## config.mk

```make
export PLATFORM = ihp-sg13g2
export DESIGN_NAME = sr_latch_bank
export DESIGN_NICKNAME = d
export VERILOG_FILES = /design/src/rtl/sr_latch_bank.sv
export SDC_FILE = /design/constraint.sdc
export NUM_CORES = 1
export LEC_CHECK = 0
export ABC_CLOCK_PERIOD_IN_PS = 1000
export CORE_UTILIZATION = 40
export DETAILED_ROUTE_END_ITERATION = 12
export DONT_BUFFER_PORTS = 1
export GPL_ROUTABILITY_DRIVEN = 0
export HOLD_SLACK_MARGIN = 0.05
export PLACE_DENSITY = 0.65
export REMOVE_ABC_BUFFERS = 1
export SYNTH_ARGS = -nofsm -noshare
export SYNTH_HDL_FRONTEND = slang
export SYNTH_SLANG_ARGS = --single-unit
```

## constraint.sdc

```tcl
create_clock -name in_CLK -period 1 [get_ports in_CLK]
set_input_delay 0.2 -clock in_CLK [delete_from_list [all_inputs] [get_ports in_CLK]]
set_output_delay 0.2 -clock in_CLK [all_outputs]
set_load 0.005 [all_outputs]
```

## src/rtl/sr_latch_bank.sv

```systemverilog
// sr_latch_bank: bank of WIDTH independent, clock-edge SR storage channels.
// Each channel has its own set, reset and enable. MODE fixes how S=R=1 is resolved.
// The bank also reports change pulses, sticky conflict flags and a saturating
// conflict-cycle counter. Every output comes from a register.
module sr_latch_bank #(
    parameter int                 WIDTH   = 8,
    parameter int                 MODE    = 0,
    parameter logic [WIDTH-1:0]   RST_VAL = '0,
    parameter int                 CNT_W   = 4
) (
    input  logic             in_CLK,
    input  logic             in_RST_N,
    input  logic [WIDTH-1:0] in_S,
    input  logic [WIDTH-1:0] in_R,
    input  logic [WIDTH-1:0] in_EN,
    input  logic             in_CLR_ERR,
    output logic [WIDTH-1:0] data_out,
    output logic [WIDTH-1:0] data_out_n,
    output logic [WIDTH-1:0] chg_out,
    output logic [WIDTH-1:0] err_out,
    output logic [CNT_W-1:0] err_cnt_out
);

    localparam logic [CNT_W-1:0] CNT_MAX = '1;

    logic [WIDTH-1:0] s_eff;
    logic [WIDTH-1:0] r_eff;
    logic [WIDTH-1:0] conf;

    logic [WIDTH-1:0] data_q, data_d;
    logic [WIDTH-1:0] chg_q,  chg_d;
    logic [WIDTH-1:0] err_q,  err_d;
    logic [CNT_W-1:0] cnt_q,  cnt_d;
    logic [CNT_W-1:0] cnt_base;

    // Resolves an enabled S=R=1 request. Unknown MODE values fall back to hold.
    function automatic logic resolve_conflict(input logic q);
        case (MODE)
            1:       resolve_conflict = 1'b1;
            2:       resolve_conflict = 1'b0;
            3:       resolve_conflict = ~q;
            default: resolve_conflict = q;
        endcase
    endfunction

    // Next-state logic for the channel values, change pulses, flags and counter.
    always_comb begin
        s_eff  = in_S & in_EN;
        r_eff  = in_R & in_EN;
        conf   = s_eff & r_eff;
        data_d = data_q;
        for (int i = 0; i < WIDTH; i++) begin
            case ({s_eff[i], r_eff[i]})
                2'b10:   data_d[i] = 1'b1;
                2'b01:   data_d[i] = 1'b0;
                2'b11:   data_d[i] = resolve_conflict(data_q[i]);
                default: data_d[i] = data_q[i];
            endcase
        end
        chg_d = data_d ^ data_q;

        // A conflict in the same cycle as a clear is still recorded.
        err_d    = (in_CLR_ERR ? '0 : err_q) | conf;
        cnt_base = in_CLR_ERR ? '0 : cnt_q;
        cnt_d    = cnt_base;
        if ((|conf) && (cnt_base != CNT_MAX)) begin
            cnt_d = cnt_base + CNT_W'(1);
        end
    end

    // State registers. Reset is asynchronous, so there is no change pulse for the reset transition.
    always_ff @(posedge in_CLK or negedge in_RST_N) begin
        if (!in_RST_N) begin
            data_q <= RST_VAL;
            chg_q  <= '0;
            err_q  <= '0;
            cnt_q  <= '0;
        end else begin
            data_q <= data_d;
            chg_q  <= chg_d;
            err_q  <= err_d;
            cnt_q  <= cnt_d;
        end
    end

    assign data_out    = data_q;
    assign data_out_n  = ~data_q;
    assign chg_out     = chg_q;
    assign err_out     = err_q;
    assign err_cnt_out = cnt_q;

endmodule

```

Word-level counts from Yosys, hierarchy flattened
Cells that the tools add are included.
- add/sub/neg operators: 1
- $mul: 0
- div/mod/pow operators: 0
- $lt $le $gt $ge: 0
- eq/ne operators: 17
- shift operators: 0
- muxes and demuxes: 11
- bitwise logic cells: 6
- reduce and logical (&&, ||, !) cells: 2
- operators with widths (cell ; count):
    bitwise AND 8 bit ; 3
    == test 2 x 1 -> 1 bit (second input constant) ; 8
    == test 2 bit (second input constant) ; 8
    one-hot mux 1 bit (2 select lines) ; 8
    2-to-1 mux 4 bit ; 2
    2-to-1 mux 8 bit ; 1
    inverter 8 bit ; 1
    bitwise OR 8 bit ; 1
    OR reduction 8 bit ; 1
    bitwise XOR 8 bit ; 1
    adder 4 x 1 -> 4 bit (second input constant) ; 1
    != test 4 bit (second input constant) ; 1
    logical AND 1 bit ; 1
- register bits after elaboration: 28
- latch bits: 0
- RAM bits: 0
- memory bits (read-only): 0
- bits of input ports: 27
- output and inout port bits: 36
- word-level logic and storage cells: 41
- memories: 0

Depth between registers and ports, before layout
Gate-level depths: netlist (run 1).
- word-level depth: 5
- mapped depth: 4

Least setup slack after synthesis (run 1)
Ideal clock, no wire load.
- path kind: input port to flip-flop
- start: input port in_R[6]
- end: register cnt_q[1], in the netlist err_cnt_out[1]
- setup time: 138 ps
- arrival time: 716 ps
- data required time: 862 ps
- setup slack: 146 ps
- stages on the path: 4
- cells stage by stage: nand3_1 -> nand4_1 -> or2_1 -> a221oi_1
- longest elaborated chain between the ends: 5
- RTL lines (what ; RTL line ; RTL):
    start, declared ; 14 ; input logic [WIDTH-1:0] in_R,
    bitwise AND 8 bit ; 49 ; r_eff = in_R & in_EN;
    bitwise AND 8 bit ; 50 ; conf = s_eff & r_eff;
    OR reduction 8 bit ; 66 ; if ((|conf) && (cnt_base != CNT_MAX)) begin
    logical AND 1 bit ; 66 ;
    2-to-1 mux 4 bit ; 66 ;
    via cnt_d[1] ; 33 ; logic [CNT_W-1:0] cnt_q, cnt_d;
    end signal, assigned ; 82 ; cnt_q <= cnt_d;
    end, declared ; 33 ;
The timed path passes the listed nets, and every way through them passes these cells.

Worst setup path in the final report (run 1)
- start: input port in_R[2]
- end: register cnt_q[2], in the netlist err_cnt_out[2]
The elaborated chain is that of the path after synthesis.

==> results of run 1 <==
## logic make-up (layout without fill, tap and decap cells)
logic type / after synthesis / after routing
buffers and inverters: 30 / 36
AOI/OAI and AO/OA: 39 / 39
xor gates and xnor gates: 1 / 1
muxes: 1 / 1
and+or+nand+nor: 50 / 50
DFF: 28 / 28
## Yosys cell counts
cell	n	area (µm²)
nand4_1	2	21.8
nor2b_1	6	54.4
buf_1	1	7.26
a21oi_1	23	209
a221oi_1	2	29.0
inv_1	29	158
o21ai_1	14	127
and4_1	1	14.5
and2_1	2	18.1
nand3_1	10	90.7
xnor2_1	1	14.5
nor2_1	12	87.1
and3_1	1	12.7
nor3_1	5	45.4
nand2_1	8	58.1
nand3b_1	2	25.4
or2_1	1	9.07
mux2_1	1	18.1
dfrbpq_1	28	1370
## worst max-delay path: stages
cell and delay [ns]:
nand3_1 0.05, nand4_1 0.21, or2_1 0.19, a221oi_1 0.14
## sequential cells by signal, summed over array words and instances, names as in the netlist
signal / flops
err_out: 8
err_cnt_out: 4
chg_out: 8
data_out: 8
## worst paths after layout
path	from	to	slack, ns	depth (start not counted)
min in group asynchronous	in_RST_N	data_out[6]	0.11	0
max reg2reg	err_cnt_out[0]	err_cnt_out[2]	0.28	3
max	in_R[2]	err_cnt_out[2]	0.26	4
min	in_CLR_ERR	err_cnt_out[3]	0.06	1
min reg2reg	err_out[1]	err_out[1]	0.31	2
max in group asynchronous	in_RST_N	chg_out[1]	0.87	0
## metal layers
| layer | up-vias | routed length (µm) | track usage [%] |
|---|---|---|---|
| Metal1 | 531 | - | - |
| Metal2 | 473 | 2740 | 14.4 |
| Metal3 | 13 | 1910 | 7.54 |
| Metal4 | 0 | 22 | 0 |
| Metal5 | - | 0 | 0 |
## timing repair
| action | CTS | global route |
|---|---|---|
| endpoints found under the hold margin | 0 | 1 |
| setup buffers | 0 | 0 |
| hold buffers | 0 | 1 |
## power groups by stage
stage,registers (mW),logic [mW],clock network [mW]
after floorplan,1.70,0.122,0
after global placement,1.73,0.139,0
after detailed placement,1.73,0.150,0
after CTS,1.71,0.149,0.417
after global routing,1.72,0.172,0.457
final,1.71,0.151,0.398
## cell type report
| class | instances | area (µm²) | area share, % |
|---|---|---|---|
| repair buffers | 2 | 23.6 | 0.959 |
| multi-input cells | 91 | 835 | 33.9 |
| inverters | 29 | 158 | 6.42 |
| clock buffers | 5 | 72.6 | 2.95 |
| flip-flops and latches | 28 | 1370 | 55.8 |
==> run_results.csv, run 1 <==
group,metric,value,unit
floorplanning,tap_cells,0,
pwr,irDropWorstVdd,6.24,mV
drt,drtIter0Drc,54,
sta,final.period_utilization,73.9,%
yosys,synthMuxAreaShare,0.765,%
clock_tree,cts.clk_slew.worst_paths,0.05,ns
pwr,pwr-share-clk,17.7,%
pwr,power_density,916,nW/µm²
sta,postLayoutSetupSlackWorst,0.261,ns
finish,final_cell_mix,"inv_1 (29), dfrbpq_1 (28), a21oi_1 (23)",
status,status,"finished clean",
clock_tree,clock_latency,0.19,ns
clock_tree,cts_sinks,28,
drt,drt-pass1-iter-count,4,
setup_path,worstSetupEndpointType,"flop",
pwr,p_sw,0.362,mW
sta,maxSlewHeadroom,92.0,%
finish,nets,184,
drt,vias,1017,
yosys,postSynthAreaPerCell,15.9,µm²
drt,wl_per_cell,30.2,µm
floorplanning,coreArea,5480,µm²
yosys,synth_compound_area_share,15.4,%
min_path,hp-class,"input port to flop",
sta,finClkSkew,0.000590,ns
drt,final_antenna_net_count,0,
finish,final_util,44.9,%
grt,grt_max_degree,29,
sta,fin_crit,0.739,ns
sta,maxSlewViolCount,0,
setup_path,critPathArrivalTime,0.79,ns
sta,drv_fanout,0,
pwr,p_sw_share,16.1,%
sta,max_slew.worst_pin.slew,0.201,ns
setup_path,setup.worst_path.class,"input port to flop",
clock_tree,numCtsBuffers,5,
finish,area_delta_synth_final,3.75,%
yosys,synthXorXnorAreaFrac,0.612,%
drt,drcViolationCount,0,
setup_path,startpoint_type,"input port",
floorplanning,num_io_pins,63,
yosys,yosysWarnings,1,
pwr,power.internal,1.89,mW
place,place_area,2370,µm²
floorplanning,initial_utilization,43.3,%
yosys,synth-seq-cells,28,
setup_path,critPathRequiredTime,1.05,ns
pwr,comb_power_share,6.7,%
floorplanning,die-area,12500,µm²
grt,grt_pass1_wl,7030,µm
floorplanning,rows,19,
place,dpl.hpwl,3790,µm
finish,diodes,0,
clock_tree,ctsLongestPathBuffers,2,
sta,hold_viol_final,0,
clock_tree,cts_max_level,2,
drt,wl,4680,µm
sta,rsz0062_at_grt,"false",
yosys,syn-cell-area,2370,µm²
clock_tree,cts_resized,0,
place,placed_cells,149,
grt,grt_pass1_vias,995,
floorplanning,die_w,112,µm
clock_tree,cts_root_buf,"buf_4",
sta,hold-worst-slack,0.0624,ns
pwr,p_seq_share,75.6,%
pwr,p_leak,200,nW
sta,setup_viol,0,
yosys,synth_cell_types,19,
finish,final_area,2460,µm²
finish,drive_gt1_share,3.23,%
setup_path,path_max_fanout,4,
yosys,synthSimpleGateAreaFrac,18.4,%
sta,max_freq,1350,MHz
finish,layout_commonest_cell,"inv_1",
place,port-buffer-count,0,
finish,final_cells,155,
grt,grt.overflow.total,0,
yosys,synth_comb_area_leader,"simple AND/OR/NAND/NOR gates",
run,drv_cap,0,
drt,avgViaCountPerCell,6.56,
sta,setup_tns,0,ns
place,post-place-ws,0.0568,ns
floorplanning,chipHeight,112,µm
grt,antenna_found_initial,0,
finish,num-fill-cells,324,
clock_tree,cts_tree,"done",
grt,grtUsageTotal,5.27,%
pwr,finalPower,2.25,mW
yosys,syn_inst,149,
yosys,seq_area_frac_synth,57.8,%
(Power assumes the default switching activity.)
==> inputs of run 2 (changes only) <==
--- a/config.mk
+++ b/config.mk
@@ -5,7 +5,7 @@
 export SDC_FILE = /design/constraint.sdc
 export NUM_CORES = 1
 export LEC_CHECK = 0
-export ABC_CLOCK_PERIOD_IN_PS = 1000
+export ABC_CLOCK_PERIOD_IN_PS = 800
 export CORE_UTILIZATION = 40
 export DETAILED_ROUTE_END_ITERATION = 12
 export DONT_BUFFER_PORTS = 1
==> constraint.sdc (replaced) <==
create_clock -name in_CLK -period 0.8 [get_ports in_CLK]
set_input_delay 0.16 -clock in_CLK [delete_from_list [all_inputs] [get_ports in_CLK]]
set_output_delay 0.16 -clock in_CLK [all_outputs]
set_load 0.005 [all_outputs]
==> run_results.csv, run 2 (same netlist as run 1, synthesis figures left out) <==
group,metric,value,unit
status,status,"finished clean",
setup_path,startpoint_type,"flop",
sta,max_freq,1370,MHz
sta,setup_viol,0,
sta,maxSlewViolCount,0,
clock_tree,ctsLongestPathBuffers,2,
floorplanning,rows,19,
floorplanning,die_w,112,µm
grt,use_metal3,7.94,%
clock_tree,cts_max_level,2,
clock_tree,clock_latency,0.20,ns
setup_path,cp_num_buf_inv,0,
finish,drive_gt1_share,4.68,%
clock_tree,cts_sinks,28,
drt,wl,5220,µm
clock_tree,cts_tree,"done",
finish,area_delta_synth_final,12.7,%
clock_tree,numCtsBuffers,5,
finish,final_cell_mix,"inv_1 (29), dfrbpq_1 (27), a21oi_1 (23)",
setup_path,critPathArrivalTime,0.79,ns
setup_path,crit_chain,"and2_1, o21ai_1, a221oi_1",
sta,hold_viol_final,0,
floorplanning,initial_utilization,43.3,%
setup_path,critical_path.slowest_cell,"dfrbpq_1",
drt,final_antenna_net_count,0,
sta,maxSlewHeadroom,93.7,%
floorplanning,die-area,12500,µm²
clock_tree,postCtsSetupRepairBufs,0,
finish,layout_commonest_cell,"inv_1",
place,port-buffer-count,0,
setup_path,cp_top_family,"flip-flops",
pwr,power_density,1080,nW/µm²
setup_path,critPathRequiredTime,0.86,ns
min_path,hp-class,"input port to async pin",
setup_path,max_stage_delay,0.25,ns
drt,vias,1105,
finish,num-fill-cells,326,
grt,antenna_found_initial,0,
floorplanning,chipHeight,112,µm
sta,drv_fanout,0,
finish,diodes,0,
sta,final.period_utilization,91.5,%
grt,grt_busiest_layer,"Metal2",
setup_path,worstSetupEndpointType,"flop",
drt,drtIter0Drc,116,
sta,finClkSkew,0.00356,ns
finish,nets,200,
run,drv_cap,0,
clock_tree,cts.clk_slew.worst_paths,0.05,ns
grt,grtUsagemetal4,0,%
grt,grt_pass1_wl,7820,µm
floorplanning,tap_cells,0,
setup_path,setup.worst_path.class,"flop to flop",
sta,hold-worst-slack,0.0580,ns
setup_path,path_max_fanout,5,
floorplanning,num_io_pins,63,
sta,setup_tns,0,ns
grt,grt_max_degree,29,
drt,avgViaCountPerCell,6.46,
grt,grt_pass1_vias,1078,
grt,grt.overflow.total,0,
drt,wl_per_cell,30.5,µm
floorplanning,coreArea,5480,µm²
pwr,irDropWorstVdd,4.14,mV
clock_tree,cts_root_buf,"buf_4",
finish,final_cells,171,
grt,grtUsageTotal,5.78,%
pwr,p_leak,186,nW
drt,drcViolationCount,0,
place,placed_cells,155,
setup_path,r2r_slack,0.07,ns
drt,drt-pass1-iter-count,4,
place,dpl.hpwl,4000,µm
sta,fin_crit,0.732,ns
sta,rsz0062_at_grt,"false",
sta,max_slew.worst_pin.slew,0.158,ns
grt,use_metal2,16.2,%
==> run 2: cell count changes in the layout (fill, tap and decap cells not counted), sizes merged <==
cell         delta
dlygate4sd3    +10
buf             +6
==> run 2: final cells by class <==
cell class                 instances  area, µm²  area share [%]
sequential                        28       1370            51.4
multi-input combinational         91        835            31.2
timing repair buffer              18        234            8.76
inverter                          29        158            5.91
clock buffer                       5       72.6            2.72
==> run 2: per-layer routing <==
metal / wire length [µm] / vias to the layer above
Metal5: 0 / -
Metal2: 3080 / 517
Metal3: 2020 / 27
Metal1: - / 561
Metal4: 118 / 0
==> run 2: worst paths after layout <==
kind	from	to	depth (start not counted)
worst max-delay path	err_cnt_out[1]	err_cnt_out[2]	3
worst min-delay path	in_RST_N	data_out[6]	0
worst max register to register	err_cnt_out[1]	err_cnt_out[2]	3
worst min register to register	err_out[5]	err_out[5]	2
max in group asynchronous	in_RST_N	data_out[3]	0
min in group in_CLK	in_S[1]	data_out[1]	2
==> run 2: what timing repair did <==
| action | 4_1_cts | 5_1_grt |
|---|---|---|
| gates resized for setup | 0 | 1 |
| endpoints found under the setup margin | 0 | 1 |
| hold buffers | 9 | 2 |
| endpoints found under the hold margin | 13 | 2 |
==> run 2: where the power goes <==
part | switching (mW) | internal [mW]
Combinational | 0.118 | 0.120
Sequential | 0.0893 | 2.05
Clock | 0.284 | 0.231
Total | 0.491 | 2.40
==> run 2: worst reg2reg max path: cells and delay by family (launching register included) <==
kind               cells  stage delay, ns
and+or+nand+nor        1            0.14
AOI/OAI and AO/OA      2            0.22
DFF                    1            0.25
==> run 2: stage by stage <==
| stage | total power [mW] | utilization [%] | instance area [µm²] | worst slack [ns] |
|---|---|---|---|---|
| after floorplan | 2.28 | - | 2360 | -0.0139 |
| after global placement | 2.34 | 44.1 | 2420 | -0.0141 |
| after detailed placement | 2.36 | 44.1 | 2420 | -0.0490 |
| after CTS | 2.90 | 48.1 | 2640 | 0.0548 |
| after global routing | 2.99 | 48.8 | 2670 | 0.00776 |
| final | 2.89 | 48.8 | 2670 | 0.0679 |
==> inputs of run 3 (changes only) <==
==> constraint.sdc (replaced) <==
create_clock -name in_CLK -period 0.8 [get_ports in_CLK]
set_input_delay 0.12 -clock in_CLK [delete_from_list [all_inputs] [get_ports in_CLK]]
set_output_delay 0.12 -clock in_CLK [all_outputs]
set_load 0.005 [all_outputs]
==> run_results.csv, run 3 (same netlist as run 1, synthesis figures left out) <==
group,metric,value,unit
sta,rsz0062_at_grt,"false",
finish,layout_commonest_cell,"inv_1",
finish,num-fill-cells,294,
drt,drt-pass1-iter-count,4,
finish,final_cell_mix,"inv_1 (29), dfrbpq_1 (27), dlygate4sd3_1 (24)",
finish,drive_gt1_share,3.85,%
grt,grtUsagemetal4,0.690,%
drt,vias,1160,
clock_tree,ctsLongestPathBuffers,2,
sta,maxSlewHeadroom,94.3,%
setup_path,worstSetupEndpointType,"flop",
finish,area_delta_synth_final,21.0,%
pwr,power_density,1020,nW/µm²
finish,diodes,0,
grt,antenna_found_initial,0,
place,post-place-ws,-0.0277,ns
drt,wl_metal3,2130,µm
setup_path,critPathArrivalTime,0.80,ns
drt,drcViolationCount,0,
setup_path,max_stage_delay,0.42,ns
floorplanning,initial_utilization,43.3,%
grt,grt_pass1_wl,7980,µm
place,dpl.hpwl,3810,µm
finish,multi_input_area,835,µm²
grt,grt_max_degree,29,
setup_path,critPathRequiredTime,0.85,ns
setup_path,cp_num_buf_inv,2,
sta,maxSlewViolCount,0,
drt,final_antenna_net_count,0,
floorplanning,num_io_pins,63,
drt,avgViaCountPerCell,6.37,
floorplanning,die-area,12500,µm²
floorplanning,die_w,112,µm
floorplanning,rows,19,
grt,grtUsageTotal,5.94,%
sta,max_freq,1340,MHz
sta,fin_crit,0.747,ns
clock_tree,clock_latency,0.19,ns
drt,wl_per_cell,29.0,µm
sta,hold-worst-slack,0.0219,ns
setup_path,cp_top_family,"buffers and inverters",
place,port-buffer-count,0,
grt,grt_pass1_vias,1135,
drt,wl,5290,µm
floorplanning,coreArea,5480,µm²
setup_path,startpoint_type,"input port",
sta,hold_viol_final,0,
drt,metal2_length,2860,µm
setup_path,critical_path.slowest_cell,"dlygate4sd3_1",
clock_tree,cts_root_buf,"buf_4",
clock_tree,numCtsBuffers,5,
grt,use_metal2,16.0,%
run,drv_cap,0,
sta,setup_viol,0,
clock_tree,cts.clk_slew.worst_paths,0.05,ns
clock_tree,ctsHoldBuffers,24,
floorplanning,tap_cells,0,
sta,final.period_utilization,93.4,%
finish,seqCellArea,1370,µm²
floorplanning,chipHeight,112,µm
grt,grt.overflow.total,0,
drt,dr_wl_metal4,292,µm
setup_path,path_max_fanout,8,
clock_tree,cts_sinks,28,
grt,grt_busiest_layer,"Metal2",
setup_path,crit_chain,"dlygate4sd3_1, buf_2, a221oi_1",
finish,nets,211,
setup_path,r2r_slack,0.08,ns
clock_tree,cts_max_level,2,
grt,use_metal3,8.14,%
sta,drv_fanout,0,
sta,finClkSkew,0.00294,ns
pwr,p_leak,183,nW
clock_tree,postCtsSetupRepairBufs,0,
min_path,hp-class,"input port to async pin",
clock_tree,cts_tree,"done",
drt,drtIter0Drc,58,
sta,postLayoutSetupSlackWorst,0.0530,ns
setup_path,setup.worst_path.class,"input port to flop",
status,status,"finished clean",
sta,max_slew.worst_pin.slew,0.142,ns
pwr,irDropWorstVdd,4.69,mV
## run 3: path summary, 6_finish.rpt
check | startpoint | to | cells past startpoint
setup / recovery | in_CLR_ERR | err_cnt_out[1] | 3
hold / removal | in_RST_N | data_out[6] | 0
setup reg to reg | err_cnt_out[2] | err_cnt_out[1] | 3
hold reg to reg | err_out[6] | err_out[6] | 2
max in group asynchronous | in_RST_N | chg_out[3] | 0
min in group in_CLK | in_S[4] | chg_out[4] | 2
## run 3: worst register-to-register path, delay by kind of cell (launching register included)
family | cells | stage delay (ns)
compound gates | 1 | 0.12
flops | 1 | 0.25
simple gates | 2 | 0.21
## run 3: what timing repair did
action	CTS	global route
hold endpoints to repair	54	28
gates resized for setup	0	2
setup endpoints to repair	0	5
## run 3: power breakdown
part | total [mW] | switching (mW) | internal (mW)
clock network | 0.505 | 0.274 | 0.231
registers | 2.14 | 0.0893 | 2.05
logic | 0.273 | 0.125 | 0.149
## run 3: cell type report
class,count,share of cell area (%)
sequential,28,47.9
multi-input combinational,91,29.1
inverter,29,5.50
clock buffer,5,2.53
timing repair buffer,29,15.0
## run 3: layer usage
layer   vias up  share of wire, %
Metal5        -                 0
Metal4        0               5.5
Metal3       46                40
Metal2      531                54
Metal1      583                 -
## run 3: stage by stage
| stage | power [mW] | util, % | instances | setup TNS (ns) | area [µm²] |
|---|---|---|---|---|---|
| floorplan | 2.28 | - | 148 | 0 | 2360 |
| global placement | 2.34 | 43.7 | 152 | 0 | 2390 |
| detailed placement | 2.35 | 43.7 | 152 | -0.0515 | 2390 |
| CTS | 2.93 | 52.1 | 181 | 0 | 2860 |
| global route | 3.04 | 52.3 | 182 | 0 | 2870 |
| finish | 2.92 | 52.3 | 182 | 0 | 2870 |
